### config.mk
export PLATFORM = ihp-sg13g2
export DESIGN_NAME = morse_input
export DESIGN_NICKNAME = d
export VERILOG_FILES = /design/src/rtl/morse_pkg.sv /design/src/rtl/morse_btn_sync.sv /design/src/rtl/morse_input.sv
export SDC_FILE = /design/constraint.sdc
export NUM_CORES = 1
export LEC_CHECK = 0
export BUFFER_PORTS_ARGS = -buffer_cell sg13g2_buf_4
export CAP_MARGIN = 10
export CORE_MARGIN = 20
export CORE_UTILIZATION = 65
export CTS_BUF_LIST = sg13g2_buf_8
export CTS_CLUSTER_SIZE = 8
export DETAILED_ROUTE_END_ITERATION = 6
export PLACE_DENSITY = 0.95
export SLEW_MARGIN = 20
export SYNTH_ARGS = -nofsm -noshare
export SYNTH_HDL_FRONTEND = slang
export SYNTH_SLANG_ARGS = --single-unit
### constraint.sdc
create_clock -name clk -period 1.9 [get_ports clk]
set_input_delay 0.38 -clock clk [delete_from_list [all_inputs] [get_ports clk]]
set_output_delay 0.38 -clock clk [all_outputs]
set_load 0.01 [all_outputs]
### src/rtl/morse_pkg.sv
// Shared types and defaults for the push-button Morse front end.
// Latency: n/a (declarations only).
// Backpressure: n/a; the downstream stage samples a one-cycle strobe.
package morse_pkg;

  // Character-assembly FSM states
  typedef enum logic [1:0] {
    IDLE    = 2'd0,
    PRESSED = 2'd1,
    GAP     = 2'd2
  } state_e;

  // Symbol encoding inside the published pattern
  localparam logic DOT  = 1'b0;
  localparam logic DASH = 1'b1;

  // Default timing, in clock cycles
  localparam int DEF_DASH_THRESH = 2500;
  localparam int DEF_MIN_PRESS   = 16;
  localparam int DEF_CHAR_GAP    = 2500;
  localparam int DEF_CNT_W       = 16;

  // Pattern / mask width: at most eight symbols per character
  localparam int SYM_W = 8;

endpackage

### src/rtl/morse_btn_sync.sv
// Two-flop synchronizer bringing the raw button level into the clk domain.
// Latency: 2 cycles from input change to sync_o.
// Backpressure: none; free-running level path.
module morse_btn_sync (
  input  logic clk_i,
  input  logic rst_ni,
  input  logic async_i,
  output logic sync_o
);

  logic meta_q;
  logic sync_q;

  // Shift the asynchronous level through two flops to settle metastability
  always_ff @(posedge clk_i or negedge rst_ni) begin
    if (!rst_ni) begin
      meta_q <= 1'b0;
      sync_q <= 1'b0;
    end else begin
      meta_q <= async_i;
      sync_q <= meta_q;
    end
  end

  assign sync_o = sync_q;

endmodule

### src/rtl/morse_input.sv
// Classifies button presses as dot/dash and publishes one character per gap.
// Latency: 2-cycle input sync, then the strobe fires CHAR_GAP+1 released cycles after a symbol.
// Backpressure: none; outputs hold until the next character, ready is a single-cycle pulse.
module morse_input
  import morse_pkg::*;
#(
  parameter int DASH_THRESH = DEF_DASH_THRESH,
  parameter int MIN_PRESS   = DEF_MIN_PRESS,
  parameter int CHAR_GAP    = DEF_CHAR_GAP,
  parameter int CNT_W       = DEF_CNT_W
) (
  input  logic             clk,
  input  logic             rst,
  input  logic             button,
  output logic [SYM_W-1:0] morse_array,
  output logic [SYM_W-1:0] morse_arrayy,
  output logic             new_input_ready
);

  localparam logic [CNT_W-1:0] CNT_ONE  = {{(CNT_W-1){1'b0}}, 1'b1};
  localparam logic [CNT_W-1:0] DASH_C   = CNT_W'(DASH_THRESH);
  localparam logic [CNT_W-1:0] MIN_C    = CNT_W'(MIN_PRESS);
  localparam logic [CNT_W-1:0] GAP_C    = CNT_W'(CHAR_GAP);

  logic             btn_s;
  state_e           state_q;
  logic [CNT_W-1:0] press_cnt_q;
  logic [CNT_W-1:0] press_cnt_d;
  logic [CNT_W-1:0] gap_cnt_q;
  logic [CNT_W-1:0] gap_cnt_d;
  logic [SYM_W-1:0] pat_q;
  logic [SYM_W-1:0] msk_q;
  logic             sym;
  logic             press_short;
  logic             char_full;

  morse_btn_sync u_sync (
    .clk_i   (clk),
    .rst_ni  (rst),
    .async_i (button),
    .sync_o  (btn_s)
  );

  // Counters stick at all-ones so an endless hold still reads as a long press
  assign press_cnt_d = (&press_cnt_q) ? press_cnt_q : press_cnt_q + CNT_ONE;
  assign gap_cnt_d   = (&gap_cnt_q)   ? gap_cnt_q   : gap_cnt_q + CNT_ONE;

  // Classification of the press that is ending this cycle
  assign sym         = (press_cnt_q >= DASH_C) ? DASH : DOT;
  assign press_short = (press_cnt_q < MIN_C);
  // Mask fills from bit 0, so bit 7 set means eight symbols are already held
  assign char_full   = msk_q[SYM_W-1];

  // Character-assembly FSM with registered outputs
  always_ff @(posedge clk or negedge rst) begin
    if (!rst) begin
      state_q         <= IDLE;
      press_cnt_q     <= '0;
      gap_cnt_q       <= '0;
      pat_q           <= '0;
      msk_q           <= '0;
      morse_array     <= '0;
      morse_arrayy    <= '0;
      new_input_ready <= 1'b0;
    end else begin
      new_input_ready <= 1'b0;
      case (state_q)
        IDLE: begin
          if (btn_s) begin
            state_q     <= PRESSED;
            press_cnt_q <= CNT_ONE;
          end
        end

        PRESSED: begin
          if (btn_s) begin
            press_cnt_q <= press_cnt_d;
          end else begin
            gap_cnt_q <= '0;
            if (press_short) begin
              // Glitch: drop it and resume whatever we were doing before
              state_q <= (msk_q != '0) ? GAP : IDLE;
            end else begin
              if (!char_full) begin
                pat_q <= {pat_q[SYM_W-2:0], sym};
                msk_q <= {msk_q[SYM_W-2:0], 1'b1};
              end
              state_q <= GAP;
            end
          end
        end

        GAP: begin
          if (btn_s) begin
            state_q     <= PRESSED;
            press_cnt_q <= CNT_ONE;
          end else if (gap_cnt_d == GAP_C) begin
            // Long enough release: hand the character downstream and start fresh
            morse_array     <= pat_q;
            morse_arrayy    <= msk_q;
            new_input_ready <= 1'b1;
            pat_q           <= '0;
            msk_q           <= '0;
            gap_cnt_q       <= '0;
            state_q         <= IDLE;
          end else begin
            gap_cnt_q <= gap_cnt_d;
          end
        end

        default: begin
          state_q <= IDLE;
        end
      endcase
    end
  end

endmodule

==> impl_results.md, run 1 <==
* Core area at 9210 sq um
* Largest net degree at the start of global routing at 17
* Ports at 20
* Die height at 138 um
* Post-Syn Nets at 358
* Routed vias/inst at 6.99
* CTS Sinks at 69
* Syn Area/Cell at 17.5 sq um
* Worst Hold Depth at 0
* First-pass GRT wire length at 17.3 mm
* Hold path start: u_sync.meta_q
* Pins over their fanout limit at 1
* Sequential area share after synthesis at 54.4%
* Vias in the first global route at 2684
* Root buf cell: buf_8
* Max_cap viols at 0
* Metal3 global-route usage at 10.8%
* Fin. max-slew vios at 0
* Kind of critical path: reg -> reg
* Period utilization at 88.8%
* Crit path time final at 1.69 ns
* Share of layout cells above drive strength 1 at 9.59%
* Failing checks: max-fanout violations
* Worst Hold Path EP: u_sync.sync_o
* Most Used Layer, Global Route: Metal2
* CTS Buffer Depth at 2
* Max IR drop VDD at 3.05 mV
* Pleak at 192 nW
* Setup slack after layout at 0.212 ns
* F_max at 592 MHz
* Worst path required time at 2.00 ns
* Ant diodes at 0
* DP HPWL at 7.99 mm
* Metal4 Use GR at 0.221%
* Clk_skew at 0.00415 ns
* Post-route ant nets at 0
* Netlist cell types at 28
* PD cells at 450 nW/um^2
* Initial antenna violation count at 0
* Iteration-0 DRC Markers at 281
* DR DRC count at 0
* Status: finished with violations
* Routed WL per cell at 26.4 um
* Resized cells post-CTS at 0
* Port Buffer Count at 19
* GRT Resource Usage Total at 7.97%
* Crit path capture type: flop
* Flops & latches, synth at 69
* Final number of hold-violating endpoints at 0
* Metal2 GRT Util at 22.3%
* R2r startpoint: gap_cnt_q[7]
* Cells after synthesis at 355
* Routed Wire Length at 11.0 mm
* P&R area growth vs syn at 12.0%
* Via count at 2915
* Yosys warns at 1
* Setup bufs post-CTS at 0
* R2R setup slack at 0.21 ns
* CTS buffer count at 17
* # hold bufs at CTS at 0
* Std cell rows at 25
* WL Metal3 at 4.28 mm
* Gr ovfl total at 0
* RSZ-0062 raised after global routing: no
* Wl on Metal2 at 5.97 mm
* HP Class: reg -> reg
* CTS tree: built
* Die area at 19000 sq um
* CP Launch Point: gap_cnt_q[7]
* RR Endpoint: morse_array[0]
* Insertion delay to the later sink of the worst-skew pair at 0.22 ns
* Die Width at 138 um
* Leading cell types in the layout, fill and taps excluded: dfrbpq_1, o21ai_1, nand2_1, a21oi_1, buf_1
* Reg clk slew, reported paths at 0.03 ns
* Worst path arrival time at 1.79 ns
* Slew margin rel. at 84.9%
* 1st-pass router iterations at 5
* Setup-failing EPs final at 0
* WL Metal4 at 738 um
* H-tree levels at 4
* Nets at 411
* Setup TNS at 0 ns
* Synth Cell Area at 6210 sq um
* # Taps at 0
* Power, Total at 3.13 mW
* Worst Max-Slew Pin Slew at 0.380 ns
* Crit start category: flop
* CP max FO at 6
* Commonest non-fill, non-tap cell in the layout: dfrbpq_1
* Register-to-Register Path Depth at 5
* Post-place setup slack at 0.292 ns
* Initial core utilization at 67.5%
* Final Wtd Congestion at 0.499
[registers in the layout (all words and copies together), names as in the netlist]
| signal | flops |
|---|---|
| u_sync.meta_q | 1 |
| gap_cnt_q | 16 |
| press_cnt_q | 16 |
| new_input_ready | 1 |
| morse_arrayy | 8 |
| u_sync.sync_o | 1 |
| state_q | 2 |
| morse_array | 8 |
| msk_q | 8 |
| pat_q | 8 |
[how the worst max path moves through the flow]
stage | end | slack [ns] | depth (start not counted)
floorplan | press_cnt_q[9] | 0.63 | 7
global placement | morse_array[1] | 0.42 | 5
global route | morse_array[0] | 0.12 | 5
detailed placement | morse_array[0] | 0.29 | 5
CTS | morse_array[0] | 0.25 | 5
finish | morse_array[0] | 0.21 | 5
[layer usage]
layer | part of all wire (%) | up-vias
Metal2 | 54 | 1339
Metal5 | 0.25 | -
Metal4 | 6.7 | 4
Metal3 | 39 | 143
Metal1 | - | 1429
[report_power, final]
group	switching, mW	internal, mW
Sequential	0.0106	1.98
Combinational	0.0490	0.0191
Clock	0.403	0.667
[synthesized netlist by cell type]
| library cell | number | share of area (%) |
|---|---|---|
| a21o_1 | 3 | 0.61 |
| a21oi_1 | 33 | 4.8 |
| a21oi_2 | 1 | 0.23 |
| a22oi_1 | 6 | 1.0 |
| and2_1 | 9 | 1.3 |
| and3_1 | 4 | 0.82 |
| and4_1 | 7 | 1.6 |
| buf_1 | 5 | 0.58 |
| buf_16 | 1 | 0.73 |
| buf_2 | 4 | 0.58 |
| buf_4 | 3 | 0.70 |
| buf_8 | 2 | 0.76 |
| dfrbpq_1 | 69 | 54 |
| inv_1 | 17 | 1.5 |
| mux2_1 | 17 | 5.0 |
| nand2_1 | 33 | 3.9 |
| nand2b_1 | 19 | 2.8 |
| nand3_1 | 20 | 2.9 |
| nand3b_1 | 4 | 0.82 |
| nand4_1 | 13 | 2.3 |
| nor2_1 | 22 | 2.6 |
| nor2b_1 | 3 | 0.44 |
| nor3_1 | 12 | 1.8 |
| nor3_2 | 1 | 0.26 |
| nor4_1 | 6 | 1.1 |
| nor4_2 | 2 | 0.70 |
| o21ai_1 | 37 | 5.4 |
| or4_1 | 2 | 0.47 |
[critical path, stage by stage, from the launching register on]
cell and delay, ns:
dfrbpq_1 0.26, nand4_1 0.21, nor4_2 0.25, nand4_1 0.40, buf_1 0.25, mux2_1 0.19
[per-stage QoR]
step / instance area [sq um] / cells / hold WS, ns / utilization, %
after global placement: 6500 / 389 / 0.185 / 70.6
final: 6960 / 417 / 0.196 / 75.6
after detailed placement: 6500 / 389 / 0.188 / 70.6
after CTS: 6960 / 417 / 0.196 / 75.6
after floorplan: 6210 / 355 / 0.184 / -
after global routing: 6960 / 417 / 0.207 / 75.6
[final cells by class]
type	count	area, sq um
sequential	69	3380
multi-input combinational	254	2530
fill	351	2250
timing repair buffer	49	494
clock buffer	17	401
inverter	17	92.5
clock inverter	11	59.9
[logic make-up after synthesis]
logic type	Yosys count	synth area share, %
simple gates	157	23.7
compound gates	80	12.1
flops	69	54.4
buf+inv	32	4.85
mux	17	4.97
Power figures use the tool's default switching activity.
==> run 2, diff against run 1 <==
--- a/config.mk
+++ b/config.mk
@@ -10,7 +10,6 @@
 export CORE_MARGIN = 20
-export CORE_UTILIZATION = 65
-export CTS_BUF_LIST = sg13g2_buf_8
+export CORE_UTILIZATION = 64
 export CTS_CLUSTER_SIZE = 8
 export DETAILED_ROUTE_END_ITERATION = 6
-export PLACE_DENSITY = 0.95
+export PLACE_DENSITY = 0.94
 export SLEW_MARGIN = 20
==> constraint.sdc (replaced) <==
create_clock -name clk -period 1.9 [get_ports clk]
set_input_delay 0.095 -clock clk [delete_from_list [all_inputs] [get_ports clk]]
set_output_delay 0.095 -clock clk [all_outputs]
set_load 0.01 [all_outputs]
==> impl_results.md, run 2 (synthesis gave the netlist of run 1 again) <==
* CTS Buffer Depth at 2 (unchanged)
* Post-route ant nets at 0 (unchanged)
* Biggest regs: gap_cnt_q (16), press_cnt_q (16) (unchanged)
* First-pass GRT wire length at 17.4 mm (was 17.3 mm)
* Commonest non-fill, non-tap cell in the layout: dfrbpq_1 (unchanged)
* CP max FO at 8 (was 6)
* Routed vias/inst at 6.99 (about the same)
* Largest net degree at the start of global routing at 17 (unchanged)
* DP HPWL at 7.90 mm (was 7.99 mm)
* H-tree levels at 4 (unchanged)
* Routed Wire Length at 10.9 mm (was 11.0 mm)
* Fin. max-slew vios at 0 (unchanged)
* Period utilization at 83.8% (was 88.8%)
* Crit path time final at 1.59 ns (was 1.69 ns)
* Worst path required time at 2.11 ns (was 2.00 ns)
* Max_cap viols at 0 (unchanged)
* Crit-path leading delay family: simple AND/OR/NAND/NOR gates (unchanged)
* WL Metal4 at 789 um (was 738 um)
* FF+latch area at 3380 sq um (unchanged)
* # hold bufs at CTS at 2 (was 0)
* 1st-pass router iterations at 5 (unchanged)
* Leading cell types in the layout, fill and taps excluded: dfrbpq_1, o21ai_1, nand2_1, a21oi_1, inv_1 (was dfrbpq_1, o21ai_1, nand2_1, a21oi_1, buf_1)
* Max IR drop VDD at 4.47 mV (was 3.05 mV)
* # Taps at 0 (unchanged)
* Buf+Inv Stages, Crit Path at 1 (unchanged)
* WL Metal3 at 4.07 mm (was 4.28 mm)
* Port Buffer Count at 19 (unchanged)
* Setup bufs post-CTS at 0 (unchanged)
* Nets at 411 (unchanged)
* Slew margin rel. at 83.9% (was 84.9%)
* Fillers at 355 (was 351)
* Resized cells post-CTS at 0 (unchanged)
* HP Class: reg -> reg (unchanged)
* Routed WL per cell at 26.2 um (was 26.4 um)
* Std cell rows at 25 (unchanged)
* Setup-failing EPs final at 0 (unchanged)
* Clk_skew at 0.00559 ns (was 0.00415 ns)
* Kind of critical path: reg -> reg (unchanged)
* Pins over their fanout limit at 1 (unchanged)
* P&R area growth vs syn at 12.2% (was 12.0%)
* Initial antenna violation count at 0 (unchanged)
* Final number of hold-violating endpoints at 0 (unchanged)
* Ports at 20 (unchanged)
* Crit start category: flop (unchanged)
* Wl on Metal2 at 6.05 mm (was 5.97 mm)
* Initial core utilization at 67.1% (was 67.5%)
* Pleak at 195 nW (was 192 nW)
* Hold path start: u_sync.meta_q (unchanged)
* Area of the multi-input gates at 2530 sq um (unchanged)
* Vias in the first global route at 2717 (was 2684)
* Worst path arrival time at 1.80 ns (was 1.79 ns)
* Final Wtd Congestion at 0.472 (was 0.499)
* Core area at 9250 sq um (was 9210 sq um)
* Root buf cell: buf_4 (was buf_8)
* Die area at 19200 sq um (was 19000 sq um)
* DR DRC count at 0 (unchanged)
* Cell breakdown of the critical path: nand3_1 > o21ai_1 > nand4_1 > buf_1 > mux2_1 (was nand4_1 > nor4_2 > nand4_1 > buf_1 > mux2_1)
* Gr ovfl total at 0 (unchanged)
* CP Launch Point: gap_cnt_q[0] (was gap_cnt_q[7])
* Reg clk slew, reported paths at 0.03 ns (about the same)
* Critical path's slowest cell: nand4_1 (unchanged)
* Ant diodes at 0 (unchanged)
* Iteration-0 DRC Markers at 259 (was 281)
* Crit path capture type: flop (unchanged)
* RSZ-0062 raised after global routing: no (unchanged)
* R2r startpoint: gap_cnt_q[0] (was gap_cnt_q[7])
* CTS buffer count at 17 (unchanged)
* Insertion delay to the later sink of the worst-skew pair at 0.33 ns (was 0.22 ns)
* F_max at 628 MHz (was 592 MHz)
* Worst stage delay on the critical path at 0.35 ns (was 0.40 ns)
* Share of layout cells above drive strength 1 at 10.1% (was 9.59%)
* Die height at 139 um (was 138 um)
* Failing checks: max-fanout violations (unchanged)
* Worst Max-Slew Pin Slew at 0.403 ns (was 0.380 ns)
* Setup TNS at 0 ns (unchanged)
* Die Width at 139 um (was 138 um)
* CTS Sinks at 69 (unchanged)
* Via count at 2914 (was 2915)
* CTS tree: built (unchanged)
* Power, Total at 3.11 mW (was 3.13 mW)
* Status: finished with violations (unchanged)
* GRT Resource Usage Total at 7.86% (was 7.97%)
* PD cells at 446 nW/um^2 (was 450 nW/um^2)
[run 2: changes by cell type in the layout (fill, tap and decap cells not counted), sizes merged]
cell         before  now
buf              66   64
dlygate4sd3       0    2
[run 2: per-stage QoR]
stage | std cells | setup WS (ns) | hold WS [ns] | util (%) | cell area, sq um
floorplan | 355 | 0.635 | 0.127 | - | 6210
global placement | 387 | 0.425 | 0.186 | 70.1 | 6490
detailed placement | 387 | 0.350 | 0.187 | 70.1 | 6490
CTS | 417 | 0.338 | 0.196 | 75.3 | 6970
global route | 417 | 0.198 | 0.201 | 75.3 | 6970
finish | 417 | 0.309 | 0.195 | 75.3 | 6970
[run 2: area by class of cell]
class	count	area share, %
Clock buffer	17	5.62
Clock inverter	11	0.859
Inverter	17	1.33
Multi-Input combinational cell	254	36.3
Sequential cell	69	48.5
Timing Repair Buffer	49	7.39
[run 2: path summary, 6_finish.rpt]
check | endpoint | slack [ns] | depth (start not counted)
max in group asynchronous | gap_cnt_q[12] | 1.01 | 4
worst min-delay path | u_sync.sync_o | 0.19 | 0
worst max register to register | morse_array[1] | 0.31 | 5
min in group asynchronous | msk_q[6] | 0.37 | 2
worst min register to register | u_sync.sync_o | 0.19 | 0
worst max-delay path | morse_array[1] | 0.31 | 5
[run 2: routing by layer]
layer	up-vias	GRT usage, %	share of wire [%]
Metal1	1434	-	-
Metal2	1327	22.7	55
Metal3	151	10.3	37
Metal4	2	0.0242	7.2
Metal5	-	0	0.26
[run 2: where the power goes]
group	switching, mW	internal (mW)
registers	0.0116	1.98
logic	0.0493	0.0209
clock network	0.400	0.651
total	0.461	2.65
==> run 3, diff against run 2 <==
- CORE_UTILIZATION: 64 -> 54
- PLACE_DENSITY: 0.94 -> 0.86
- clock period: 1.9 -> 1.4 ns (I/O delays scaled with it)
==> impl_results.md, run 3 (synthesis gave the netlist of run 1 again) <==
* R2r startpoint: gap_cnt_q[12] (was gap_cnt_q[0])
* DP HPWL at 8.11 mm (was 7.90 mm)
* Crit path capture type: flop (unchanged)
* Crit start category: flop (unchanged)
* Period utilization at 97.3% (was 83.8%)
* Kind of critical path: reg -> reg (unchanged)
* Nets at 436 (was 411)
* Initial core utilization at 56.9% (was 67.1%)
* CP max FO at 8 (unchanged)
* Vias in the first global route at 2793 (was 2717)
* 1st-pass router iterations at 4 (was 5)
* Routed Wire Length at 11.1 mm (was 10.9 mm)
* Power, Total at 4.22 mW (was 3.11 mW)
* PD cells at 585 nW/um^2 (was 446 nW/um^2)
* CTS buffer count at 17 (unchanged)
* Slew margin rel. at 87.9% (was 83.9%)
* F_max at 734 MHz (was 628 MHz)
* Hold path start: u_sync.meta_q (unchanged)
* GRT Resource Usage Total at 7.00% (was 7.86%)
* Final number of hold-violating endpoints at 0 (unchanged)
* CP Launch Point: gap_cnt_q[12] (was gap_cnt_q[0])
* Worst path arrival time at 1.56 ns (was 1.80 ns)
* WHS at 0.194 ns (was 0.195 ns)
* CTS Buffer Depth at 2 (unchanged)
* Ant diodes at 0 (unchanged)
* Critical path's slowest cell: or4_1 (was nand4_1)
* Pleak at 281 nW (was 195 nW)
* Reg clk slew, reported paths at 0.03 ns (about the same)
* Routed vias/inst at 6.80 (was 6.99)
* Die height at 147 um (was 139 um)
* HP Class: reg -> reg (unchanged)
* RSZ-0062 raised after global routing: yes (was no)
* Fin. max-slew vios at 0 (unchanged)
* FF+latch area at 3380 sq um (about the same)
* Post-route ant nets at 0 (unchanged)
* Biggest regs: gap_cnt_q (16), press_cnt_q (16) (unchanged)
* Crit path time final at 1.36 ns (was 1.59 ns)
* Std cell rows at 27 (was 25)
* Worst Max-Slew Pin Slew at 0.303 ns (was 0.403 ns)
* Final Wtd Congestion at 0.477 (was 0.472)
* Die area at 21700 sq um (was 19200 sq um)
* Failing checks: max-fanout violations (unchanged)
* H-tree levels at 4 (unchanged)
* P&R area growth vs syn at 16.2% (was 12.2%)
* First-pass GRT wire length at 17.6 mm (was 17.4 mm)
* Leading cell types in the layout, fill and taps excluded: dfrbpq_1, buf_1, o21ai_1, a21oi_1, nand2_1 (was dfrbpq_1, o21ai_1, nand2_1, a21oi_1, inv_1)
* Core area at 10900 sq um (was 9250 sq um)
* CTS tree: built (unchanged)
* Gr ovfl total at 0 (unchanged)
* Worst stage delay on the critical path at 0.26 ns (was 0.35 ns)
* Ports at 20 (unchanged)
* Insertion delay to the later sink of the worst-skew pair at 0.33 ns (about the same)
* Crit-path leading delay family: simple AND/OR/NAND/NOR gates (unchanged)
* Worst path required time at 1.60 ns (was 2.11 ns)
* DR DRC count at 0 (unchanged)
* Via count at 3004 (was 2914)
* Largest net degree at the start of global routing at 17 (unchanged)
* R2R setup slack at 0.04 ns (was 0.31 ns)
* Commonest non-fill, non-tap cell in the layout: dfrbpq_1 (unchanged)
* Port Buffer Count at 19 (unchanged)
* Setup-failing EPs final at 0 (unchanged)
* Max IR drop VDD at 8.92 mV (was 4.47 mV)
* Share of layout cells above drive strength 1 at 12.0% (was 10.1%)
* Cell breakdown of the critical path: or4_1 > nor4_2 > buf_1 > and4_2 > buf_4 > a21oi_1 (was nand3_1 > o21ai_1 > nand4_1 > buf_1 > mux2_1)
* Util after Layout at 66.1% (was 75.3%)
* Clk_skew at 0.00397 ns (was 0.00559 ns)
* Die Width at 147 um (was 139 um)
* Routed WL per cell at 25.1 um (was 26.2 um)
* Buf+Inv Stages, Crit Path at 2 (was 1)
* Fillers at 499 (was 355)
* Root buf cell: buf_4 (unchanged)
* Pins over their fanout limit at 1 (unchanged)
* Iteration-0 DRC Markers at 192 (was 259)
* Area of the multi-input gates at 2550 sq um (was 2530 sq um)
* Initial antenna violation count at 0 (unchanged)
* Max_cap viols at 0 (unchanged)
* # Taps at 0 (unchanged)
* Status: finished with violations (unchanged)
* CTS Sinks at 69 (unchanged)
-- run 3: layout make-up --
class | count | area share, %
Clock inverter | 11 | 0.829
Multi-Input combinational cell | 254 | 35.4
Sequential cell | 69 | 46.8
Inverter | 17 | 1.28
Timing Repair Buffer | 74 | 10.2
Clock buffer | 17 | 5.43
-- run 3: path summary, 6_finish.rpt --
check,endpoint,depth (start not counted)
worst max-delay path,pat_q[1],6
worst min-delay path,u_sync.sync_o,0
worst max register to register,pat_q[1],6
worst min register to register,u_sync.sync_o,0
max in group asynchronous,morse_arrayy[5],4
min in group asynchronous,morse_array[2],2
-- run 3: worst register-to-register path, stage delays in order, from the launching register on --
cell,delay [ns]
dfrbpq_1,0.23
or4_1,0.26
nor4_2,0.16
buf_1,0.13
and4_2,0.26
buf_4,0.15
a21oi_1,0.05
-- run 3: report_power, final --
group          internal, mW  total, mW  switching, mW
Combinational        0.0344      0.105         0.0706
Sequential             2.68       2.70         0.0159
Clock                 0.882       1.42          0.536
-- run 3: per-layer routing --
layer | track usage [%] | up-vias | wire length, um
Metal3 | 9.96 | 120 | 4510
Metal1 | - | 1483 | -
Metal4 | 0.0642 | 0 | 577
Metal5 | 0 | - | 0
Metal2 | 19.2 | 1401 | 6010
-- run 3: repair_timing --
item | CTS | global route
endpoints found under the setup margin | 4 | 30
setup buffers | 0 | 6
gates resized for setup | 1 | 7
pin swaps | 0 | 5
endpoints found under the hold margin | 4 | 0
hold buffers | 2 | 0
-- run 3: through the flow --
stage               setup WS [ns]  cells  setup TNS [ns]  area, sq um
finish                     0.0381    442               0         7220
global route              -0.0120    442         -0.0407         7220
CTS                       0.00384    436               0         7140
detailed placement       0.000826    406               0         6650
global placement           0.0924    406               0         6650
floorplan                   0.135    355               0         6210
